--- src/rtl/block_stream_sched.sv ---
`timescale 1ns/1ps
`default_nettype none
// ============================================================================
// Module   : block_stream_sched
// Brief    : Round-robin frame scheduler in front of one shared begin/end
//            nesting checker. Define SCHED_TIMEOUT_EN for the stall timeout.
// Revision : 1.0 - initial release
// ============================================================================
module block_stream_sched #(
  parameter int N_REQ     = 4,
  parameter int FLUSH_LEN = 2,
  parameter int LEN_W     = 16,
  parameter int TMO_W     = 8
) (
  input  logic                 clk,
  input  logic                 reset,
  input  logic [N_REQ-1:0]     req_valid,
  input  logic [8*N_REQ-1:0]   req_data,
  input  logic [N_REQ-1:0]     req_last,
  output logic [N_REQ-1:0]     req_ready,
  input  logic [TMO_W-1:0]     tmo_limit,
  output logic                 chk_clear,
  output logic                 chk_valid,
  output logic [7:0]           chk_in,
  input  logic                 chk_result,
  output logic                 done_valid,
  output logic [2:0]           done_id,
  output logic                 done_balanced,
  output logic [LEN_W-1:0]     done_len,
  output logic                 done_timeout,
  output logic                 busy
);

  localparam int c_IDW = (N_REQ > 1) ? $clog2(N_REQ) : 1;
  localparam int c_FLW = (FLUSH_LEN > 1) ? $clog2(FLUSH_LEN) : 1;
  localparam logic [c_IDW:0]   c_NREQ       = (c_IDW+1)'(N_REQ);
  localparam logic [c_IDW-1:0] c_LAST_ID    = c_IDW'(N_REQ - 1);
  localparam logic [c_FLW-1:0] c_FLUSH_LAST = c_FLW'(FLUSH_LEN - 1);

  localparam logic [2:0] c_IDLE   = 3'd0;
  localparam logic [2:0] c_CLEAR  = 3'd1;
  localparam logic [2:0] c_STREAM = 3'd2;
  localparam logic [2:0] c_FLUSH  = 3'd3;
  localparam logic [2:0] c_REPORT = 3'd4;

  logic [2:0]       r_state;
  logic [c_IDW-1:0] r_rr_ptr;
  logic [c_IDW-1:0] r_grant;
  logic [LEN_W-1:0] r_len;
  logic [c_FLW-1:0] r_flush_cnt;
  logic             r_done_valid;
  logic [2:0]       r_done_id;
  logic             r_done_balanced;
  logic [LEN_W-1:0] r_done_len;

  logic             w_any;
  logic [c_IDW-1:0] w_pick;
  logic [c_IDW:0]   w_sum;
  logic             w_hs;
  logic             w_abort;
  logic [7:0]       w_byte;

  // Scan downward so the closest requester at or after r_rr_ptr wins last.
  always_comb begin
    w_any  = 1'b0;
    w_pick = '0;
    w_sum  = '0;
    for (int k = N_REQ - 1; k >= 0; k--) begin
      w_sum = {1'b0, r_rr_ptr} + (c_IDW+1)'(k);
      if (w_sum >= c_NREQ) w_sum = w_sum - c_NREQ;
      if (req_valid[w_sum[c_IDW-1:0]]) begin
        w_any  = 1'b1;
        w_pick = w_sum[c_IDW-1:0];
      end
    end
  end

  assign w_hs   = (r_state == c_STREAM) && req_valid[r_grant];
  assign w_byte = req_data[{r_grant, 3'b000} +: 8];

  always_ff @(posedge clk or negedge reset) begin
    if (!reset) begin
      r_state         <= c_IDLE;
      r_rr_ptr        <= '0;
      r_grant         <= '0;
      r_len           <= '0;
      r_flush_cnt     <= '0;
      r_done_valid    <= 1'b0;
      r_done_id       <= '0;
      r_done_balanced <= 1'b0;
      r_done_len      <= '0;
    end else begin
      r_done_valid <= 1'b0;
      case (r_state)
        c_IDLE: begin
          if (w_any) begin
            r_grant <= w_pick;
            r_state <= c_CLEAR;
          end
        end
        c_CLEAR: begin
          r_len   <= '0;
          r_state <= c_STREAM;
        end
        c_STREAM: begin
          if (w_hs && (r_len != '1)) r_len <= r_len + 1'b1;
          if ((w_hs && req_last[r_grant]) || w_abort) begin
            r_flush_cnt <= '0;
            r_state     <= c_FLUSH;
          end
        end
        c_FLUSH: begin
          if (r_flush_cnt == c_FLUSH_LAST) r_state <= c_REPORT;
          else                             r_flush_cnt <= r_flush_cnt + 1'b1;
        end
        c_REPORT: begin
          r_done_valid    <= 1'b1;
          r_done_id       <= 3'(r_grant);
          r_done_balanced <= chk_result;
          r_done_len      <= r_len;
          r_rr_ptr        <= (r_grant == c_LAST_ID) ? '0 : r_grant + 1'b1;
          r_state         <= c_IDLE;
        end
        default: r_state <= c_IDLE;
      endcase
    end
  end

`ifdef SCHED_TIMEOUT_EN
  logic [TMO_W-1:0] r_tmo_cnt;
  logic             r_aborted;
  logic             r_done_timeout;

  // The stall that reaches tmo_limit is the one that aborts the frame.
  assign w_abort = (r_state == c_STREAM) && !req_valid[r_grant] && (tmo_limit != '0) &&
                   (({1'b0, r_tmo_cnt} + 1'b1) == {1'b0, tmo_limit});

  always_ff @(posedge clk or negedge reset) begin
    if (!reset) begin
      r_tmo_cnt      <= '0;
      r_aborted      <= 1'b0;
      r_done_timeout <= 1'b0;
    end else begin
      if ((r_state != c_STREAM) || w_hs) r_tmo_cnt <= '0;
      else if (r_tmo_cnt != '1)           r_tmo_cnt <= r_tmo_cnt + 1'b1;
      if (r_state == c_CLEAR)  r_aborted      <= 1'b0;
      else if (w_abort)        r_aborted      <= 1'b1;
      if (r_state == c_REPORT) r_done_timeout <= r_aborted;
    end
  end

  assign done_timeout = r_done_timeout;
`else
  wire w_unused_tmo = ^tmo_limit;
  assign w_abort      = 1'b0;
  assign done_timeout = 1'b0;
`endif

  assign req_ready     = (r_state == c_STREAM) ? ({{(N_REQ-1){1'b0}}, 1'b1} << r_grant) : '0;
  assign chk_clear     = (r_state == c_CLEAR);
  assign chk_valid     = w_hs || (r_state == c_FLUSH);
  assign chk_in        = (r_state == c_FLUSH) ? 8'h20 : (w_hs ? w_byte : 8'h00);
  assign done_valid    = r_done_valid;
  assign done_id       = r_done_id;
  assign done_balanced = r_done_balanced;
  assign done_len      = r_done_len;
  assign busy          = (r_state != c_IDLE);

endmodule
`default_nettype wire
--- config.mk ---
export PLATFORM = ihp-sg13g2
export DESIGN_NAME = block_stream_sched
export DESIGN_NICKNAME = d
export VERILOG_FILES = /design/src/rtl/block_stream_sched.sv
export SDC_FILE = /design/constraint.sdc
export NUM_CORES = 1
export LEC_CHECK = 0
export ABC_AREA = 0
export BUFFER_PORTS_ARGS = -buffer_cell sg13g2_buf_2
export CORE_MARGIN = 18
export CORE_UTILIZATION = 56
export CTS_BUF_LIST = sg13g2_buf_16
export DETAILED_ROUTE_END_ITERATION = 8
export GPL_TIMING_DRIVEN = 0
export MAX_ROUTING_LAYER = Metal4
export PLACE_DENSITY_LB_ADDON = 0.25
export SLEW_MARGIN = 20
export SYNTH_ARGS = -nofsm -noshare
export SYNTH_HDL_FRONTEND = slang
export SYNTH_SLANG_ARGS = --single-unit
--- constraint.sdc ---
create_clock -name clk -period 4.1 [get_ports clk]
set_clock_uncertainty 0.2 [all_clocks]
set_input_delay 0.82 -clock clk [delete_from_list [all_inputs] [get_ports clk]]
set_output_delay 0.82 -clock clk [all_outputs]
set_load 0.05 [all_outputs]
=== Word level (Yosys, flattened, before mapping) ===
Index checks and enable logic that the tools add are counted.

* Register bits: 44
* Input port bits: 51

* Multiplexer cells: 38
* Shifts and indexed selects: 2
* Equal/unequal tests: 10
* Magnitude comparators: 9
* $add $sub $neg: 10
* Reductions and logical operators: 12

{| class="wikitable"
|+ Operators with widths
! kind !! count
|-
| one-hot mux 16 bit (2 select lines) || 1
|-
| indexed part select 32 x 6 -> 8 bit || 1
|-
| 2-to-1 mux 2 bit || 9
|-
| adder 16 x 1 -> 16 bit, second input constant || 1
|-
| 2-to-1 mux 16 bit || 1
|-
| 2-to-1 mux 8 bit || 2
|-
| != test 16 bit, second input constant || 1
|-
| < comparator 2 x 3 -> 1 bit, second input constant || 5
|-
| 2-to-1 mux 1 bit || 13
|-
| binary-select mux 1 bit (select 2 bit) || 6
|-
| one-hot mux 3 bit (4 select lines) || 1
|-
| greater-or-equal comparator 3 bit, second input constant || 3
|-
| 2-to-1 mux 3 bit || 3
|-
| subtractor 2 x 1 -> 2 bit, second input constant || 4
|-
| adder 2 x 2 -> 3 bit, second input constant || 2
|-
| equality test 3 x 2 -> 1 bit, second input constant || 2
|-
| AND reduction 2 bit || 3
|-
| 2-to-1 mux 4 bit || 1
|-
| != test 2 x 1 -> 1 bit, second input constant || 2
|-
| != test 2 bit, second input constant || 2
|-
| nonzero test 2 bit || 2
|-
| left shift 1 x 2 -> 4 bit, first input constant || 1
|-
| adder 2 x 1 -> 3 bit, second input constant || 1
|-
| equality test 3 x 1 -> 1 bit, second input constant || 1
|-
| 11 further kinds || 13
|}

=== Logic depth before layout (Yosys ltp) ===
Gate-level depths: netlist (run 1).

* Depth after elaboration: 11
* Gate-level depth with buffers: 7
* Gate-level depth less buffers: 5

=== Worst setup path before layout (run 1) ===
OpenSTA, ideal clock, no wires.

* Kind: input port to output port
* Start: input req_valid[2]
* End: output chk_in[5]
* Buffers on the path: 2
* Arrival: 1.749 ns
* Stages on the path: 5
* Setup slack: 1.331 ns
* Cells stage by stage: mux4_1 -> nand3b_1 -> buf_4 -> buf_1 -> o21ai_1

* Longest elaborated chain between the ends: 5

{| class="wikitable"
|+ RTL lines
! item !! RTL line !! RTL
|-
| from (decl) || 17 || <nowiki>input logic [N_REQ-1:0] req_valid,</nowiki>
|-
| binary-select mux 1 bit (select 2 bit) || 78 || <nowiki>assign w_hs = (r_state == c_STREAM) && req_valid[r_grant];</nowiki>
|-
| 2-to-1 mux 1 bit (not written as such) || 78 ||
|-
| logical AND 1 bit || 78 ||
|-
| 2-to-1 mux 8 bit (2 in a row) || 162 || <nowiki>assign chk_in = (r_state == c_FLUSH) ? 8'h20 : (w_hs ? w_byte : 8'h00);</nowiki>
|-
| to (decl) || 24 || <nowiki>output logic [7:0] chk_in,</nowiki>
|}

Every way passes these cells. The select of a mux whose other input is x is not followed.

=== Final worst setup path (run 1) ===
* Start: input req_valid[3]
* End: output chk_in[5]

Same word-level chain as after synthesis.

==> flow_metrics.py, run 1 <==
metrics = {
    "outcome": {
        "status": "finished, final reports clean",
    },
    "drt": {
        "routedWlPerCell_um": 26.4,
        "drtAntennaViolNets": 0,
        "drc_errors": 0,
        "routed_wl_um": 9510,
        "drtIter0Drc": 128,
        "dr.pass1.iters": 4,
        "post_drt_via_cell_ratio": 6.11,
        "via_count": 2201,
    },
    "timing": {
        "rsz0062_at_grt": "no",
        "period_share_pct": 75.1,
        "fmax_ghz": 0.325,
        "slew_violations": 0,
        "finalSetupViolations": 0,
        "finalCriticalPeriod_ns": 3.08,
        "slew_headroom_pct": 87.7,
        "drv_fanout": 0,
        "hold_ws_ns": 0.0783,
        "tns_ns": 0,
        "hold_viol_final": 0,
        "tightestPinTransition_ns": 0.309,
    },
    "logic_synthesis": {
        "ys_ff_latch": 44,
        "syn_area_um2": 4460,
        "synth_top_area_share_pct": 48.4,
        "syn_inst": 250,
        "ys_seq_area_share_pct": 48.4,
        "syn_avg_cell_area_um2": 17.8,
        "yosysWarnings": 1,
        "synthDistinctLibCells": 31,
        "yosysTopAreaCell": "dfrbpq_1",
        "synth.area.top_cells": "dfrbpq_1 48%, mux4_1 7.7%, mux2_1 6.9%",
    },
    "die": {
        "dieArea_um2": 15700,
        "die_w_um": 125,
        "tap_cells": 0,
        "rows": 23,
        "io_pins": 88,
        "die_h_um": 125,
        "coreArea_um2": 7720,
        "start_util_pct": 57.7,
    },
    "placed_design": {
        "postPlaceCellArea_um2": 5300,
        "portBuffers": 77,
        "dp.cells": 347,
        "routabilityCongestion": 0.725,
        "dp_hpwl_um": 7600,
    },
    "final_layout": {
        "area_growth_pct": 28.6,
        "fin_nets": 409,
        "diodes": 0,
        "final-instance-count-excl-fill": 360,
        "final_layout_size_suffix_gt1_share_pct": 26.1,
        "final_common_cell": "buf_2",
        "final_cell_mix": "79 x buf_2, 44 x dfrbpq_1, 30 x nand2_1",
        "final_cell_area_um2": 5730,
    },
    "clock_tree": {
        "cts_tree": "built",
        "cts_root_buf": "buf_16",
        "cts.sinks": 44,
        "clkLatencyLatePin_ns": 0.16,
        "cts_buffers": 9,
        "cts_post_setup_buffers_inserted": 0,
        "clk_pin_slew_ns": 0.02,
        "ctsResizeCount": 0,
        "cts_buffer_depth": 2,
        "ctsHoldBuffers": 0,
        "htreeDepth": 3,
    },
    "global_route": {
        "antenna_found_initial": 0,
        "grt_first_pass_wirelength_um": 14900,
        "grt_max_degree": 9,
        "gr-total-overflow": 0,
        "grt_pass1_vias": 2206,
        "grt_use_total_pct": 11.9,
    },
    "power": {
        "peakVddDrop_mv": 3.12,
        "power.total_w": 0.00193,
        "p_leak_nw": 166,
        "pwr_density_cell_nw_per_um2": 337,
    },
    "setup_path": {
        "crit_path_start_kind": "input pin",
        "cp_cell_sequence": "buf_2 > mux4_1 > nand3b_1 > buf_4 > buf_1 > buf_1 > buf_1 > o21ai_1 > buf_2",
        "worst-setup-path-type": "input pin to output pin",
        "r2r_start": "r_grant[0]",
        "cpLargestDelayFamily": "buffers and inverters",
        "crit_start": "req_valid[3]",
        "cp-end-kind": "output pin",
        "worstPathArrival_ns": 2.06,
        "cp_data_required_time_ns": 3.08,
        "critPathMaxStageDelay_ns": 0.18,
        "cpMostUsedCell": "buf_1",
        "cp_slowest_cell": "buf_2",
        "crit_buf_inv": 6,
        "crit_fanout": 8,
    },
    "worst_hold_path": {
        "min-delay-start": "done_len[8]",
        "hold_path.class": "flip-flop to flip-flop",
    },
    "job": {
        "maxCapViolations": 0,
    },
}
[power by group]
part	switching, W	internal, W	total [W]
combinational	0.000414	0.000286	0.000700
sequential	0.0000530	0.000726	0.000779
clock	0.000133	0.000321	0.000454
total	0.000600	0.00133	0.00193
[logic make-up (layout without fill, tap and decap cells)]
| family | Yosys count | after routing | share of synthesized area (%) |
|---|---|---|---|
| AO/OA/AOI/OAI | 49 | 49 | 11.0 |
| AND/OR/NAND/NOR | 103 | 103 | 20.9 |
| XOR/XNOR | 1 | 1 | 0.326 |
| buffers and inverters | 26 | 135 | 4.56 |
| flip-flops | 44 | 44 | 48.4 |
| multiplexers | 26 | 26 | 14.6 |
| other | 1 | 2 | 0.163 |
[cell type report]
cell class,instances,area [µm²]
flip-flops and latches,44,2160
multi-input cells,179,2090
fillers,349,1990
repair buffers,96,836
clock buffers,9,408
plain buffers,15,143
inverters,11,59.9
clock inverters,4,21.8
tie cells,2,14.5
[metrics by stage]
| stage | util (%) | setup WS, ns |
|---|---|---|
| 2_1_floorplan | - | 1.33 |
| 3_3_place_gp | 66.9 | 1.27 |
| 3_5_place_dp | 68.6 | 1.03 |
| 4_1_cts | 74.2 | 1.03 |
| 5_1_grt | 74.2 | 0.940 |
| 6_report | 74.2 | 1.02 |
[final timing paths]
check / endpoint / slack, ns / cells after the start
worst max-delay path: chk_in[5] / 1.02 / 9
worst min-delay path: done_len[8] / 0.08 / 2
worst max register to register: r_len[8] / 2.22 / 9
worst min register to register: done_len[8] / 0.08 / 2
max in group asynchronous: done_balanced / 2.31 / 4
min in group asynchronous: r_len[5] / 0.82 / 2
[cell usage after synthesis]
master,number
and3_1,4
a221oi_1,1
and4_1,1
nand3_1,11
nor4_1,4
inv_1,11
and2_1,4
nor4_2,2
nand2b_1,7
a21o_2,1
a22oi_1,4
nand2_1,30
nand3b_1,2
xnor2_1,1
nor2_1,12
nor3_1,11
buf_4,2
nor2b_1,10
or3_1,1
or4_1,1
a21oi_1,13
mux2_1,17
tielo,1
buf_2,2
nand4_1,3
buf_8,1
o21ai_1,22
buf_1,10
dfrbpq_1,44
mux4_1,9
a21o_1,8
[metal layers]
layer	routed length, µm	vias to the layer above	track usage (%)	share of wire, %
Metal2	5280	983	23.3	56
Metal1	-	1150	-	-
Metal4	369	0	0.181	3.9
Metal3	3860	68	12.2	41
Metal5	0	-	-	0
[tightest hold or removal path: stages (launching register included)]
cell      delay (ns)
dfrbpq_1        0.17
nand2_1         0.04
o21ai_1         0.04
[state kept, by name, indices dropped and copies added (netlist names)]
| name | flops |
|---|---|
| done_valid | 1 |
| r_rr_ptr | 2 |
| r_state | 3 |
| done_balanced | 1 |
| r_grant | 2 |
| r_flush_cnt | 1 |
| done_id | 2 |
| done_len | 16 |
| r_len | 16 |
(Power assumes the default switching activity.)
==> inputs of run 2 (changes only) <==
--- a/config.mk
+++ b/config.mk
@@ -8,7 +8,7 @@
 export ABC_AREA = 0
 export BUFFER_PORTS_ARGS = -buffer_cell sg13g2_buf_2
 export CORE_MARGIN = 18
-export CORE_UTILIZATION = 56
+export CORE_UTILIZATION = 52
 export CTS_BUF_LIST = sg13g2_buf_16
 export DETAILED_ROUTE_END_ITERATION = 8
 export GPL_TIMING_DRIVEN = 0
==> constraint.sdc (replaced) <==
create_clock -name clk -period 3.2 [get_ports clk]
set_clock_uncertainty 0.2 [all_clocks]
set_input_delay 0.64 -clock clk [delete_from_list [all_inputs] [get_ports clk]]
set_output_delay 0.64 -clock clk [all_outputs]
set_load 0.05 [all_outputs]
==> flow_metrics.py, run 2 (synthesis results as in run 1) <==
metrics = {
    "outcome": {
        "status": "finished, final reports clean",
    },
    "timing": {
        "drv_fanout": 0,
        "fmax_ghz": 0.368,
        "slew_headroom_pct": 86.3,
        "hold_viol_final": 0,
        "finalSetupViolations": 0,
        "rsz0062_at_grt": "no",
        "tns_ns": 0,
        "tightestPinTransition_ns": 0.344,
        "period_share_pct": 84.9,
        "finalCriticalPeriod_ns": 2.72,
        "slew_violations": 0,
    },
    "drt": {
        "metal2_length_um": 5230,
        "routedWlPerCell_um": 26.7,
        "dr_wl_metal3_um": 4010,
        "via_count": 2238,
        "top_layer_used": "Metal4",
        "dr.pass1.iters": 4,
        "drtIter0Drc": 177,
        "wl_metal4_um": 365,
        "routed_wl_um": 9610,
        "post_drt_via_cell_ratio": 6.22,
        "drc_errors": 0,
        "drtAntennaViolNets": 0,
    },
    "clock_tree": {
        "cts_buffer_depth": 2,
        "ctsResizeCount": 0,
        "cts_root_buf": "buf_16",
        "htreeDepth": 3,
        "cts_post_setup_buffers_inserted": 0,
        "clkLatencyLatePin_ns": 0.16,
        "clk_pin_slew_ns": 0.02,
        "cts_tree": "built",
        "ctsHoldBuffers": 0,
        "cts.sinks": 44,
        "cts_buffers": 9,
    },
    "final_layout": {
        "final_common_cell": "buf_2",
        "regArea_um2": 2160,
        "final_layout_size_suffix_gt1_share_pct": 26.1,
        "fin_nets": 409,
        "fillCellCount": 408,
        "diodes": 0,
        "multi_input_area_um2": 2090,
        "final_cell_area_um2": 5730,
        "area_growth_pct": 28.6,
        "final_cell_mix": "79 x buf_2, 44 x dfrbpq_1, 30 x nand2_1",
    },
    "global_route": {
        "grt_pass1_vias": 2313,
        "antenna_found_initial": 0,
        "grt_use_total_pct": 11.5,
        "gr-total-overflow": 0,
        "grt_first_pass_wirelength_um": 15100,
        "grt_max_degree": 9,
    },
    "setup_path": {
        "r2r_start": "r_grant[0]",
        "crit_start": "r_grant[0]",
        "rr_worst_depth": 9,
        "cpMostUsedCell": "buf_1",
        "critPathMaxStageDelay_ns": 0.29,
        "worstPathArrival_ns": 1.88,
        "cp-end-kind": "output pin",
        "cp_slowest_cell": "mux4_1",
        "cp_cell_sequence": "buf_8 > buf_1 > mux4_1 > nand3b_1 > buf_4 > buf_1 > buf_1 > buf_1 > o21ai_1 > buf_2",
        "worst-setup-path-type": "flip-flop to output pin",
        "crit_path_start_kind": "flip-flop",
        "cp_data_required_time_ns": 2.36,
        "crit_fanout": 8,
    },
    "placed_design": {
        "dp_hpwl_um": 7740,
        "routabilityCongestion": 0.679,
        "postPlaceCellArea_um2": 5300,
        "portBuffers": 77,
    },
    "power": {
        "pwr_density_cell_nw_per_um2": 432,
        "p_leak_nw": 203,
        "peakVddDrop_mv": 4.03,
    },
    "die": {
        "rows": 24,
        "tap_cells": 0,
        "dieArea_um2": 16500,
        "coreArea_um2": 8360,
        "io_pins": 88,
        "die_w_um": 129,
        "start_util_pct": 53.3,
        "die_h_um": 129,
    },
    "worst_hold_path": {
        "hold_path.class": "flip-flop to flip-flop",
        "min-delay-start": "done_len[8]",
        "min_path_cells": 2,
    },
    "job": {
        "maxCapViolations": 0,
    },
}
run 2: cell counts in the layout (fill, tap and decap cells not counted):
No cell type changed its count.
run 2: power breakdown:
group          total [W]  internal (W)  switching [W]
Combinational   0.000893      0.000366       0.000527
Sequential      0.000999      0.000930      0.0000686
Clock           0.000581      0.000412       0.000169
Total            0.00247       0.00171       0.000765
run 2: worst paths after layout:
check	to	slack (ns)
max in group asynchronous	done_len[15]	1.63
min reg2reg	done_len[8]	0.08
min in group asynchronous	done_len[4]	0.62
min	done_len[8]	0.08
max reg2reg	r_len[4]	1.31
max	chk_in[5]	0.48
run 2: routing by layer:
layer / vias to the layer above / global-route usage [%]
Metal5: - / -
Metal4: 0 / 0.233
Metal3: 66 / 12.0
Metal2: 1017 / 22.1
Metal1: 1155 / -
run 2: through the flow:
stage / hold WS [ns] / util (%) / worst slack, ns / cells / power (W)
5_1_grt: 0.102 / 68.5 / 0.303 / 360 / 0.00258
3_5_place_dp: 0.0764 / 63.4 / 0.493 / 347 / 0.00190
2_1_floorplan: 0.0768 / - / 0.791 / 251 / 0.00163
3_3_place_gp: 0.0736 / 61.7 / 0.734 / 328 / 0.00185
4_1_cts: 0.0835 / 68.5 / 0.457 / 360 / 0.00248
6_report: 0.0784 / 68.5 / 0.483 / 360 / 0.00247
run 2: cell type report:
type / instances / share of cell area (%)
Buffer: 15 / 2.50
Clock buffer: 9 / 7.12
Clock inverter: 4 / 0.380
Inverter: 11 / 1.04
Multi-Input combinational cell: 179 / 36.5
Sequential cell: 44 / 37.6
Tie cell: 2 / 0.253
Timing Repair Buffer: 96 / 14.6
run 2: worst max-delay path: cells and delay by family, from the launching register on:
family / cells / cell delay [ns]
mux: 1 / 0.29
flops: 1 / 0.18
compound gates: 1 / 0.10
simple gates: 1 / 0.07
buf+inv: 7 / 1.06
==> inputs of run 3 (changes only) <==
==> constraint.sdc (replaced) <==
create_clock -name clk -period 2.7 [get_ports clk]
set_clock_uncertainty 0.2 [all_clocks]
set_input_delay 0.54 -clock clk [delete_from_list [all_inputs] [get_ports clk]]
set_output_delay 0.54 -clock clk [all_outputs]
set_load 0.05 [all_outputs]
==> flow_metrics.py, run 3 (synthesis results as in run 1) <==
metrics = {
    "final_layout": {
        "final_layout_size_suffix_gt1_share_pct": 26.4,
        "final_common_cell": "buf_2",
        "diodes": 0,
        "final_cell_mix": "80 x buf_2, 44 x dfrbpq_1, 30 x nand2_1",
        "fin_nets": 409,
        "fillCellCount": 408,
        "area_growth_pct": 28.6,
    },
    "drt": {
        "routedWlPerCell_um": 26.7,
        "drc_errors": 0,
        "drtIter0Drc": 190,
        "dr.pass1.iters": 4,
        "post_drt_via_cell_ratio": 6.20,
        "routed_wl_um": 9600,
        "drtAntennaViolNets": 0,
        "via_count": 2233,
    },
    "timing": {
        "rsz0062_at_grt": "no",
        "tightestPinTransition_ns": 0.344,
        "hold_viol_final": 0,
        "tns_ns": 0,
        "finalCriticalPeriod_ns": 2.52,
        "fmax_ghz": 0.396,
        "layout_setup_ws_ns": 0.178,
        "hold_ws_ns": 0.0784,
        "period_share_pct": 93.4,
        "slew_violations": 0,
        "slew_headroom_pct": 86.3,
        "finalSetupViolations": 0,
        "drv_fanout": 0,
    },
    "global_route": {
        "antenna_found_initial": 0,
        "gr-total-overflow": 0,
        "grt_use_total_pct": 11.5,
        "grt_pass1_vias": 2313,
        "grt_first_pass_wirelength_um": 15100,
        "grt_max_degree": 9,
    },
    "die": {
        "tap_cells": 0,
        "io_pins": 88,
        "die_w_um": 129,
        "coreArea_um2": 8360,
        "die_h_um": 129,
        "start_util_pct": 53.3,
        "rows": 24,
        "dieArea_um2": 16500,
    },
    "clock_tree": {
        "cts_tree": "built",
        "clkLatencyLatePin_ns": 0.16,
        "cts_buffers": 9,
        "ctsHoldBuffers": 0,
        "clk_pin_slew_ns": 0.02,
        "cts.sinks": 44,
        "htreeDepth": 3,
        "cts_root_buf": "buf_16",
        "cts_buffer_depth": 2,
    },
    "placed_design": {
        "routabilityCongestion": 0.679,
        "dp_slack_ns": 0.193,
        "dp_hpwl_um": 7740,
        "portBuffers": 77,
    },
    "setup_path": {
        "cp_data_required_time_ns": 1.96,
        "worst-setup-path-type": "input pin to output pin",
        "worstPathArrival_ns": 1.78,
        "cp-end-kind": "output pin",
        "crit_fanout": 8,
        "crit_path_start_kind": "input pin",
    },
    "job": {
        "maxCapViolations": 0,
    },
    "power": {
        "power.total_w": 0.00293,
        "pwr_density_cell_nw_per_um2": 512,
        "p_leak_nw": 203,
        "peakVddDrop_mv": 4.76,
    },
    "worst_hold_path": {
        "hold_path.class": "flip-flop to flip-flop",
    },
    "outcome": {
        "status": "finished, final reports clean",
    },
}
-- run 3: changes by cell type in the layout (fill, tap and decap cells not counted) --
cell	previous run	this run
buf_1	29	28
buf_2	79	80
-- run 3: critical path, stage by stage --
cell and delay, ns:
buf_2 0.09, mux4_1 0.16, nand3b_1 0.13, buf_4 0.12, buf_1 0.15, buf_1 0.13
buf_1 0.16, o21ai_1 0.13, buf_2 0.17
-- run 3: path summary, 6_finish.rpt --
check                             startpoint           end  slack (ns)  depth (start not counted)
worst max-delay path            req_valid[1]     chk_in[5]        0.18                          9
worst min-delay path             done_len[8]   done_len[8]        0.08                          2
worst max register to register     r_len[10]      r_len[4]        0.92                          7
worst min register to register   done_len[8]   done_len[8]        0.08                          2
max in group asynchronous              reset  done_len[15]        1.23                          4
min in group asynchronous              reset   done_len[4]        0.52                          2
-- run 3: layer usage --
metal,routed length (µm),track usage [%],vias up
Metal3,4030,12.0,60
Metal2,5270,22.1,1019
Metal5,0,-,-
Metal1,-,-,1154
Metal4,300,0.233,0
-- run 3: layout make-up --
type	instances	area [µm²]	area share (%)
sequential	44	2160	37.6
multi-input combinational	179	2090	36.5
inverter	11	59.9	1.04
clock inverter	4	21.8	0.380
clock buffer	9	408	7.12
tie	2	14.5	0.253
timing repair buffer	96	838	14.6
buffer	15	143	2.50
-- run 3: power by group --
part | internal, W | switching, W | total (W)
Combinational | 0.000435 | 0.000626 | 0.00106
Sequential | 0.00110 | 0.0000815 | 0.00118
Clock | 0.000488 | 0.000200 | 0.000689
-- run 3: repair_timing --
| action | 4_1_cts | 5_1_grt |
|---|---|---|
| endpoints found under the hold margin | 0 | 0 |
| resized for setup | 0 | 1 |
| setup endpoints to repair | 0 | 8 |
| setup buffers | 0 | 0 |
-- run 3: metrics by stage --
stage	area [µm²]	instances	util (%)
after floorplan	4460	251	-
after global placement	5160	328	61.7
after detailed placement	5300	347	63.4
after CTS	5730	360	68.5
after global routing	5730	360	68.6
final	5730	360	68.6
